## src/rtl/pwr_wkup_req_gen.sv

```systemverilog
// Per-domain wakeup request generator for the RCC Vcore port.
// Turns level wakeup events into held, acknowledged requests with min hold, timeout and D3-first ordering.
module pwr_wkup_req_gen #(
  parameter int unsigned MIN_HOLD = 4,
  parameter int unsigned TIMEOUT  = 255,
  parameter int unsigned CNT_W    = 8
) (
  input  logic       clk,
  input  logic       rst,
  input  logic [2:0] wkup_evt,
  input  logic [2:0] rcc_rdy,
  input  logic       d3_run,
  input  logic       err_clr,
  output logic       pwr_d1_wkup,
  output logic       pwr_d2_wkup,
  output logic       pwr_d3_wkup,
  output logic [2:0] busy,
  output logic [2:0] err
);

  localparam int unsigned   NDOM    = 3;
  localparam logic [CNT_W-1:0] HOLD_M1 = CNT_W'(MIN_HOLD - 1);
  localparam logic [CNT_W-1:0] TMO     = CNT_W'(TIMEOUT);

  typedef enum logic [1:0] {
    S_IDLE,
    S_WAIT_D3,
    S_ASSERT,
    S_RELEASE
  } state_e;

  state_e           state_q [NDOM];
  state_e           state_d [NDOM];
  logic [CNT_W-1:0] cnt_q   [NDOM];
  logic [CNT_W-1:0] cnt_d   [NDOM];
  logic [2:0]       wkup_q, wkup_d;
  logic [2:0]       busy_q, busy_d;
  logic [2:0]       err_q, err_d;
  logic             d3_run_q;

  // Next-state, counter and flag logic for all three domains
  always_comb begin
    logic             d3_needed;
    logic [2:0]       req;
    logic [2:0]       err_set;
    logic [CNT_W-1:0] cnt_inc;

    d3_needed = wkup_evt[0] | wkup_evt[1] |
                (state_q[0] == S_WAIT_D3) | (state_q[1] == S_WAIT_D3);
    req       = {wkup_evt[2] | (d3_needed & ~d3_run), wkup_evt[1:0]};
    err_set   = '0;
    cnt_inc   = '0;
    wkup_d    = '0;
    busy_d    = '0;

    for (int i = 0; i < NDOM; i++) begin
      state_d[i] = state_q[i];
      cnt_d[i]   = cnt_q[i];
      unique case (state_q[i])
        S_IDLE: begin
          cnt_d[i] = '0;
          if (req[i] && !rcc_rdy[i]) begin
            state_d[i] = (i != 2 && !d3_run) ? S_WAIT_D3 : S_ASSERT;
          end
        end
        S_WAIT_D3: begin
          // Registered d3_run gives the extra cycle of settling before D1/D2 wake
          if (d3_run_q) state_d[i] = S_ASSERT;
        end
        S_ASSERT: begin
          cnt_inc  = (cnt_q[i] == TMO) ? cnt_q[i] : cnt_q[i] + CNT_W'(1);
          cnt_d[i] = cnt_inc;
          // Ack is tested first so a coincident ack beats the timeout
          if (rcc_rdy[i] && cnt_q[i] >= HOLD_M1) begin
            state_d[i] = S_RELEASE;
          end else if (!rcc_rdy[i] && cnt_inc == TMO) begin
            err_set[i] = 1'b1;
            state_d[i] = S_IDLE;
          end
        end
        S_RELEASE: begin
          if (!wkup_evt[i]) state_d[i] = S_IDLE;
        end
        default: state_d[i] = S_IDLE;
      endcase
      wkup_d[i] = (state_d[i] == S_ASSERT);
      busy_d[i] = (state_d[i] != S_IDLE);
    end

    err_d = (err_q & ~{3{err_clr}}) | err_set;
  end

  always_ff @(posedge clk or posedge rst) begin
    if (rst) begin
      for (int i = 0; i < NDOM; i++) begin
        state_q[i] <= S_IDLE;
        cnt_q[i]   <= '0;
      end
      wkup_q   <= '0;
      busy_q   <= '0;
      err_q    <= '0;
      d3_run_q <= 1'b0;
    end else begin
      for (int i = 0; i < NDOM; i++) begin
        state_q[i] <= state_d[i];
        cnt_q[i]   <= cnt_d[i];
      end
      wkup_q   <= wkup_d;
      busy_q   <= busy_d;
      err_q    <= err_d;
      d3_run_q <= d3_run;
    end
  end

  assign pwr_d1_wkup = wkup_q[0];
  assign pwr_d2_wkup = wkup_q[1];
  assign pwr_d3_wkup = wkup_q[2];
  assign busy        = busy_q;
  assign err         = err_q;

endmodule

```

## config.mk

```make
export PLATFORM = asap7
export DESIGN_NAME = pwr_wkup_req_gen
export DESIGN_NICKNAME = d
export VERILOG_FILES = /design/src/rtl/pwr_wkup_req_gen.sv
export SDC_FILE = /design/constraint.sdc
export NUM_CORES = 1
export LEC_CHECK = 0
export BUFFER_PORTS_ARGS = -buffer_cell BUFx2_ASAP7_75t_R
export CORE_ASPECT_RATIO = 1.5
export CORE_MARGIN = 2
export CORE_UTILIZATION = 50
export CORNER = WC
export CTS_CLUSTER_DIAMETER = 20
export DETAILED_ROUTE_END_ITERATION = 6
export PLACE_DENSITY_LB_ADDON = 0.15
export SYNTH_ARGS = -nofsm -noshare
export SYNTH_HDL_FRONTEND = slang
export SYNTH_SLANG_ARGS = --single-unit
```

## constraint.sdc

```tcl
# times in ps, capacitances in fF
create_clock -name clk -period 640 [get_ports clk]
set_clock_uncertainty 10 [all_clocks]
set_input_delay 96 -clock clk [delete_from_list [all_inputs] [get_ports clk]]
set_output_delay 96 -clock clk [all_outputs]
set_load 0.5 [all_outputs]
```

==> results of run 1 <==
[state kept, by name, summed over array words and instances (netlist names)]
| signal | flops |
|---|---|
| cnt_q | 24 |
| state_q | 6 |
| busy | 3 |
| err | 3 |
| wkup_q | 3 |
| d3_run_q | 1 |
[worst max path at each step]
stage | cells after the start | endpoint | from
2_1_floorplan | 6 | busy[0] | cnt_q[18]
3_3_place_gp | 5 | busy[0] | cnt_q[18]
3_5_place_dp | 5 | busy[0] | cnt_q[18]
4_1_cts | 5 | busy[0] | cnt_q[18]
5_1_grt | 5 | busy[0] | cnt_q[18]
6_report | 5 | busy[0] | cnt_q[18]
[cells in the mapped netlist, types with 3 or more instances]
master	n
OR3x1	15
XNOR2x2	3
AOI22x1	5
NOR2x1	7
OA21x2	11
AOI21x1	8
AO21x1	25
AO221x1	3
OR4x2	3
BUFx2	7
AND4x1	5
INVx1	40
AND2x2	9
NAND2x1	6
OAI22x1	3
OAI21x1	12
DFFASRHQNx1	40
OR5x1	3
AO22x1	3
OA211x2	4
OR4x1	7
OR2x2	7
AND3x1	3
AO32x1	3
[stage by stage]
stage          setup slack [ps]  hold WS (ps)  area (um^2)  utilization (%)  power, uW
2_1_floorplan             136.3         67.14        35.59                -      184.9
3_5_place_dp              133.5         74.26        38.58            59.76      198.0
6_report                  125.0         11.01        39.09            60.55      222.3
4_1_cts                   128.0         9.474        39.09            60.55      223.4
3_3_place_gp              140.7         73.55        38.58            59.76      196.7
5_1_grt                   116.5         4.588        39.09            60.55      232.6
[power breakdown]
group / switching (uW) / internal [uW] / total [uW]
Clock: 18.7 / 7.38 / 26.1
Combinational: 54.4 / 53.2 / 108
Sequential: 20.7 / 67.5 / 88.3
[worst register-to-register path, stage by stage (launching register included)]
cell	delay [ps]
DFFASRHQNx1	130
OR4x2	97
OR5x2	107
AO221x1	60
AO32x1	64
OR2x6	44
[metal layers]
layer | vias up | share of wire [%]
M5 | 0 | 2.8
M4 | 23 | 8.2
M3 | 132 | 55
M6 | 0 | 0
M1 | 936 | -
M7 | - | 0
M2 | 1407 | 33
[layout make-up]
cell class                      count  area, um^2  area share, %
Clock inverter                      2      0.1458         0.3730
Inverter                           40       1.764          4.513
Timing Repair Buffer               21       1.531          3.916
Multi-Input combinational cell    154       16.27          41.63
Tap cell                           72       2.100          5.371
Clock buffer                        5      0.3645         0.9325
Sequential cell                    40       15.16          38.79
Tie cell                           40       1.750          4.476
[kinds of logic (layout without fill, tap and decap cells)]
kind of cell,count (synthesis),count (layout),share of synthesized area (%)
DFF,40,40,44.75
other,1,40,0.1291
buffers and inverters,48,68,7.100
and+or+nand+nor,72,72,20.70
xor gates and xnor gates,3,3,1.420
AOI/OAI and AO/OA,79,79,25.90
==> run metrics, run 1 <==
die area around 150 um^2; Clk Latency, worst-skew pair about 81 ps; Area Growth Syn to Fin 15.36%; Avg Inst Size Synth around 0.14 um^2; most frequent cells in the layout 40 x DFFASRHQNx1, 40 x TIEHIx1, 39 x INVx1; sequential share of the synthesized area between 40% and 50%; htree depth 2; most used flip-flop cell after synthesis DFFASRHQNx1; fmax 1942 MHz; slowest stage cell on the critical path DFFASRHQNx1; root buf cell BUFx2; Hold EP d3_run_q; worst reg-to-reg setup slack 125 ps; clock slew at reported path FFs approximately 54 ps; # nets final about 310; largest net degree at the start of global routing 27; post-route setup TNS 0 ps; RD Place Congestion 0.6014; CP delay by family, top simple AND/OR/NAND/NOR gates; most used routing layer M3; Max clock buf depth 2; Post-CTS Resized 0; core area 64.56 um^2; MaxCap Viol Count 0; Routed Antenna Nets 0; crit path DAT around 580 ps; slowest cell delay on critical path 130 ps; Mapped Cells roughly 240; Std-Cell Rows 36; Routed M2 length 211 um; M4 wire length 52 um; drt via density 6.679; final setup fails 0; Worst-Margin Slew around 170 ps; CP Buf/Inv Count 0; M4 Use GR under 10%; power density cells approximately 5700 mW/mm^2; Worst R2R End busy[0]; status complete, no violations; M2 Usage GRT about a tenth; Inst Count DP 367; Finished Layout Cells 374; die height around 14 um; CTS Buf Count 5; post-synth top area cell DFFASRHQNx1; hold depth 1; Worst Reg-to-Reg Cells 5; nature of the critical path endpoint register; GRT M3 Usage about 12%; grt ovf 0; first drt pass iteration count 4; RSZ-0062 raised after global routing false; Yosys cell types 33; DR WL M3 approximately 350 um; Final Max Tran Viols 0; DR vias 2498; synthesis-stage register bit count 40; ANT cells 0; DR DRC count 0; drt total wl 632 um; CTS tree done; Async S/R FF share, synth 100.0%; Avg WL per Cell around 1.7 um; Hold/Removal Path Class in -> reg; Req. time, crit path approximately 710 ps; Setup CP Type reg -> reg; Synth area leaders DFFASRHQNx1 45%, AO21x1 6.5%, INVx1 5.2%; VDD IR max ~1600 uV; initial core utilization a little over half; # IOs 19; Reg-to-Reg Start cnt_q[18]; Worst setup SP type register; DR iter-0 viols 64; Synthesis Warnings 1; CTS Hold Buffers Added 0; Setup Buffers After CTS 0; DPL Wire Length 487 um; post-synth top area share roughly 45%; share of cells above drive strength 1 a little under a quarter; worst path cell trace OR4x2 > OR5x2 > AO221x1 > AO32x1 > OR2x6; # fillers around 400; Tcrit/Tclk final 80.48%; worst rel slew slack 46.65%; Crit Path Max Fanout 7; CTS Sinks 40; leak pwr 0.3601 uW; min Tclk post-route 515.0 ps; Die X about 11 um; hold_sp d3_run; Port Buf Inserts 18; vias in the first global route about 2300; first-pass GRT wire length 1.055 mm; gr usage total 5.319%; Mapped Area between 30 and 40 um^2; final hold viol count 0
Power figures use the tool's default switching activity.
==> inputs of run 2 (changes only) <==
==> constraint.sdc (replaced) <==
# times in ps, capacitances in fF
create_clock -name clk -period 470 [get_ports clk]
set_clock_uncertainty 10 [all_clocks]
set_input_delay 70.5 -clock clk [delete_from_list [all_inputs] [get_ports clk]]
set_output_delay 70.5 -clock clk [all_outputs]
set_load 0.5 [all_outputs]
==> run metrics, run 2 (same netlist as run 1, synthesis figures left out) <==
RD Place Congestion 0.5892 (-2.0%); worst rel slew slack 14.03% (-33 points); commonest non-fill, non-tap cell in the layout BUFx2; Biggest register cnt_q; Worst setup SP type register; initial core utilization 52.48% (unchanged); Routed M2 length 216 um (+2.4%); Routed Antenna Nets 0 (unchanged); switching portion of total power 41.53% (-0.70 points); Crit Path Max Fanout 5 (-2); placed cell area 40.18 um^2 (+4.2%); total net switching power 130.9 uW (+39%); core area 64.56 um^2 (unchanged); Area Growth Syn to Fin 20.52%; nature of the critical path endpoint register; gr usage total 5.530% (+0.21 points); root buf cell BUFx2; Seq pwr share 33.3% (-6.4 points); min Tclk post-route 438.8 ps (-76.24 ps); CTS Buf Count 5 (unchanged); # nets final 336 (+7.7%); first drt pass iteration count 3 (-1); Setup CP Type reg -> reg; clock slew at reported path FFs 58 ps (+4 ps); slowest cell delay on critical path 103 ps (-27 ps); M4 wire length 50 um (-3.8%); worst path cell trace OR5x1 > OR2x2 > OA33x2 > OR5x1 > AO21x1; final setup fails 0 (unchanged); grt ovf 0 (unchanged); critical path's most frequent cell OR5x1; Clk Latency, worst-skew pair 81 ps (about the same); DPL Wire Length 502.8 um (+3.2%); drt via density 6.415 (-4.0%); CTS Sinks 40 (unchanged); Std-Cell Rows 36 (unchanged); DR iter-0 viols 64 (unchanged); CP Buf/Inv Count 0 (unchanged); first-pass GRT wire length 1.081 mm (+2.5%); fmax 2279 MHz (+17%); # fillers 411 (+3.0%); # IOs 19 (unchanged); DR WL M3 367 um (+4.9%); Clk pwr share 11.0% (-0.7 points); Avg WL per Cell 1.626 um (-3.8%); CTS tree done; die area 151.0 um^2 (unchanged); DR DRC count 0 (unchanged); flip-flop count of the largest register after layout 24 (unchanged); power density cells 7716 mW/mm^2 (+36%); Logic pwr share 55.7% (+7.2 points); DR vias 2553 (+2.2%); crit path DAT 515 ps (-68 ps); final instance area 40.84 um^2 (+4.5%); fin worst setup slack 31.20 ps (-93.76 ps); Worst-Margin Slew 275.1 ps (+104.4 ps); Req. time, crit path 546 ps (-161 ps); RSZ-0062 raised after global routing false; Die X 10.72 um (unchanged); final hold viol count 0 (unchanged); drt total wl 647 um (+2.4%); Tcrit/Tclk final 93.36% (+13 points); status complete, no violations; share of cells above drive strength 1 29.14% (+5.6 points); Hold/Removal Path Class in -> reg; Port Buf Inserts 18 (unchanged); Place WS 33.54 ps (-99.99 ps); Max clock buf depth 2 (unchanged); Final Max Tran Viols 0 (unchanged); slowest stage cell on the critical path DFFASRHQNx1; die height 14.08 um (unchanged); Worst Hold Slack 13.93 ps (+2.917 ps); leak pwr 0.3904 uW (+8.4%); vias in the first global route 2380 (+3.3%); CP delay by family, top simple AND/OR/NAND/NOR gates; most frequent cells in the layout 50 x BUFx2, 40 x DFFASRHQNx1, 40 x TIEHIx1; MaxCap Viol Count 0 (unchanged); htree depth 2 (unchanged); Pint 183.9 uW (+44%); ANT cells 0 (unchanged); largest net degree at the start of global routing 41 (+52%); largest registers cnt_q (24), state_q (6); VDD IR max 2072 uV (+28%)
==> run 2: cell types whose count changed in the layout (fill, tap and decap cells not counted) <==
cell,before,now
BUFx2,26,50
==> run 2: timing repair <==
action                                 in CTS  in global routing
endpoints found under the hold margin       4                  0
setup buffers                               0                  0
gates resized for setup                     0                  0
hold buffers                                2                  0
==> run 2: power groups by stage <==
stage | registers, uW | logic, uW | clock network, uW
2_1_floorplan | 114 | 138 | 0
3_3_place_gp | 107 | 174 | 0
3_5_place_dp | 107 | 175 | 0
4_1_cts | 105 | 176 | 36.1
5_1_grt | 106 | 186 | 38.4
6_report | 105 | 176 | 34.8
==> run 2: area by class of cell <==
| class | instances | area (um^2) | area share [%] |
|---|---|---|---|
| flip-flops and latches | 40 | 15.16 | 37.13 |
| repair buffers | 45 | 3.281 | 8.033 |
| well taps | 72 | 2.100 | 5.141 |
| clock buffers | 5 | 0.3645 | 0.8925 |
| tie cells | 40 | 1.750 | 4.284 |
| multi-input cells | 154 | 16.27 | 39.84 |
| inverters | 40 | 1.764 | 4.320 |
| clock inverters | 2 | 0.1458 | 0.3570 |
==> run 2: path summary, 6_finish.rpt <==
kind	startpoint	to	slack, ps	cells after the start
min in group asynchronous	rst	wkup_q[2]	32	2
setup reg to reg	cnt_q[4]	busy[2]	31	5
max in group asynchronous	rst	busy[1]	341	2
hold reg to reg	err[2]	err[2]	72	1
hold / removal	d3_run	d3_run_q	14	2
setup / recovery	cnt_q[4]	busy[2]	31	5
==> run 2: routing by layer <==
metal	vias to the layer above	global-route usage, %	part of all wire [%]
M4	18	1.604	7.7
M5	0	1.393	2.0
M1	984	-	-
M6	0	0	0
M2	1436	11.07	33
M3	115	12.55	57
M7	-	0	0
==> run 2: metrics by stage <==
stage	utilization, %	TNS, ps	cells	power [uW]
finish	63.26	0	398	315.1
global route	63.26	0	398	330.2
CTS	63.26	0	398	316.8
detailed placement	62.24	0	389	282.1
global placement	62.24	0	389	280.4
floorplan	-	-22.36	282	251.7
==> run 2: worst reg2reg max path: cells and delay by family, from the launching register on <==
family          cells  stage delay (ps)
compound gates      2               98
flops               1              103
simple gates        3              233
==> inputs of run 3 (changes only) <==
--- a/config.mk
+++ b/config.mk
@@ -5,6 +5,7 @@
 export SDC_FILE = /design/constraint.sdc
 export NUM_CORES = 1
 export LEC_CHECK = 0
+export ABC_AREA = 1
 export BUFFER_PORTS_ARGS = -buffer_cell BUFx2_ASAP7_75t_R
 export CORE_ASPECT_RATIO = 1.5
 export CORE_MARGIN = 2
==> run metrics, run 3 <==
drt total wl 643 um (-0.62%); M4 wire length 41 um (-18%); slowest stage cell on the critical path DFFASRHQNx1; crit path DAT 488 ps (-27 ps); VDD IR max 1700 uV (-18%); CTS Buf Count 5 (unchanged); most frequent cells in the layout 62 x INVx1, 40 x DFFASRHQNx1, 40 x TIEHIx1; post-synth top area cell DFFASRHQNx1; RD Place Congestion 0.5472 (-7.1%); DR WL M3 356 um (-3.0%); Routed M2 length 226 um (+4.6%); status complete, no violations; MaxCap Viol Count 0 (unchanged); initial core utilization 52.43% (-0.056 points); Inst Count DP 424 (+9.0%); largest net degree at the start of global routing 24 (-41%); Routed Antenna Nets 0 (unchanged); grt ovf 0 (unchanged); Max clock buf depth 2 (unchanged); die area 161.6 um^2 (+7.0%); gr usage total 5.111% (-0.42 points); Crit Path Max Fanout 6 (+1); die height 14.60 um (+3.7%); Biggest register cnt_q; nature of the critical path endpoint register; critical path's most frequent cell NAND2x1; Req. time, crit path 515 ps (-31 ps); Die X 11.07 um (+3.2%); Finished Layout Cells 436 (+9.5%); Synth area leaders DFFASRHQNx1 40%, INVx1 7.4%, NOR2x1 6.5%; # IOs 19 (unchanged); root buf cell BUFx2; largest registers cnt_q (24), state_q (6); DR iter-0 viols 41 (-36%); commonest non-fill, non-tap cell in the layout INVx1; Async S/R FF share, synth 100.0% (unchanged); Avg WL per Cell 1.475 um (-9.3%); Setup CP Type reg -> reg; Worst Reg-to-Reg Cells 10 (+5); post-synth top area share 40.47% (-4.3 points); crit path from cnt_q[17]; final setup fails 0 (unchanged); flip-flop count of the largest register after layout 24 (unchanged); drt via density 5.709 (-11%); Area Growth Syn to Fin 16.77%; worst path cell trace NOR2x2 > NAND2x2 > NOR2x2 > INVx3 > NAND2x1 > NAND2x1 > NOR2x1 > AOI21x1 > OAI21x1 > NAND2x1; # nets final 369 (+9.8%); sequential share of the synthesized area 40.47% (-4.3 points); CP delay by family, top simple AND/OR/NAND/NOR gates; post-route setup TNS 0 ps (unchanged); Avg Inst Size Synth 0.1292 um^2 (-7.3%); Worst R2R End busy[0]; core area 71.47 um^2 (+11%); Final Max Tran Viols 0 (unchanged); Critical Path Stages 10 (+5); Tcrit/Tclk final 94.29% (+0.93 points); htree depth 2 (unchanged); Setup Buffers After CTS 0 (unchanged); DPL Wire Length 534.6 um (+6.3%); RSZ-0062 raised after global routing false; hold depth 4 (+2); most used routing layer M3; vias in the first global route 2507 (+5.3%); first drt pass iteration count 2 (-1); Worst Hold Slack 13.10 ps (-0.8242 ps); most frequent cell after synthesis INVx1; CTS Sinks 40 (unchanged); Mapped Cells 290 (+19%); Port Buf Inserts 18 (unchanged); most used flip-flop cell after synthesis DFFASRHQNx1; worst rel slew slack 62.18% (+48 points); Mapped Area 37.47 um^2 (+11%); fmax 2256 MHz (-0.99%); leak pwr 0.4106 uW (+5.2%); share of cells above drive strength 1 23.89% (-5.3 points); Hold/Removal Path Class in -> reg; Worst setup SP type register; CP Buf/Inv Count 1 (+1); M4 Use GR 1.584% (-0.020 points); CTS tree done; DR vias 2489 (-2.5%); Worst-Margin Slew 121.0 ps (-154.1 ps); Reg-to-Reg Start cnt_q[17]; worst reg-to-reg setup slack 27 ps (-4 ps); Worst setup endpoint busy[0]; Yosys cell types 29 (-12%); slowest cell delay on critical path 125 ps (+22 ps); Clk Latency, worst-skew pair 82 ps (about the same); power density cells 6883 mW/mm^2 (-11%); ANT cells 0 (unchanged); first-pass GRT wire length 1.093 mm (+1.1%); GRT M3 Usage 11.75% (-0.80 points); M2 Usage GRT 9.618% (-1.5 points); DR DRC count 0 (unchanged); synthesis-stage register bit count 40 (unchanged); final hold viol count 0 (unchanged); min Tclk post-route 443.2 ps (+4.388 ps); most instantiated cells after synthesis 63 x INVx1, 40 x DFFASRHQNx1, 28 x NOR2x1; Std-Cell Rows 38 (+5.6%); Synthesis Warnings 1 (unchanged); clock slew at reported path FFs 61 ps (+3 ps)
[run 3: area by class of cell]
cell class	instances	area [um^2]
tie cells	40	1.750
multi-input cells	173	18.52
inverters	66	2.960
clock buffers	6	0.5686
flip-flops and latches	40	15.16
clock inverters	2	0.1604
fillers	428	27.72
repair buffers	33	2.420
well taps	76	2.216
[run 3: through the flow]
stage / worst slack [ps] / cell area, um^2 / util, % / power (uW)
3_5_place_dp: 34.34 / 42.73 / 59.79 / 259.2
2_1_floorplan: 49.23 / 39.18 / - / 240.1
4_1_cts: 27.88 / 43.75 / 61.22 / 302.9
5_1_grt: 4.943 / 43.75 / 61.22 / 315.6
6_report: 26.82 / 43.75 / 61.22 / 301.2
3_3_place_gp: 39.62 / 42.73 / 59.79 / 257.8
[run 3: worst min path at each step]
stage            endpoint  slack, ps        from
2_1_floorplan    d3_run_q         42      d3_run
3_3_place_gp       err[1]         74      err[1]
3_5_place_dp       err[2]         75      err[2]
4_1_cts            err[0]          8     err_clr
5_1_grt            err[0]          5     err_clr
6_report       state_q[1]         13  rcc_rdy[2]
[run 3: what timing repair did]
item / in CTS / in global routing
setup endpoints to repair: 0 / 0
resized for setup: 0 / 0
endpoints found under the hold margin: 21 / 0
hold buffers: 4 / 0
[run 3: logic make-up (layout without fill, tap and decap cells)]
group | count (synthesis) | in the layout | synth area share [%]
AOI/OAI and AO/OA | 84 | 84 | 25.25
xor gates and xnor gates | 5 | 5 | 2.140
buffers and inverters | 76 | 107 | 10.00
DFF | 40 | 40 | 40.47
other | 1 | 40 | 0.1167
and+or+nand+nor | 84 | 84 | 22.02
[run 3: routing by layer]
layer	vias to the layer above	part of all wire [%]
M4	15	6.4
M5	0	2.8
M1	1019	-
M7	-	0
M2	1362	35
M3	93	55
M6	0	0
[run 3: where the power goes]
group | leakage [uW] | switching [uW] | internal (uW)
Combinational | 0.316 | 87.4 | 63.3
Clock | 0.0114 | 27.0 | 17.2
Sequential | 0.0830 | 17.1 | 88.9
Total | 0.411 | 131 | 169
[run 3: worst register-to-register path, stage by stage (launching register included)]
cell	delay [ps]
DFFASRHQNx1	125
NOR2x2	41
NAND2x2	42
NOR2x2	42
INVx3	16
NAND2x1	16
NAND2x1	23
NOR2x1	24
AOI21x1	23
OAI21x1	28
NAND2x1	25
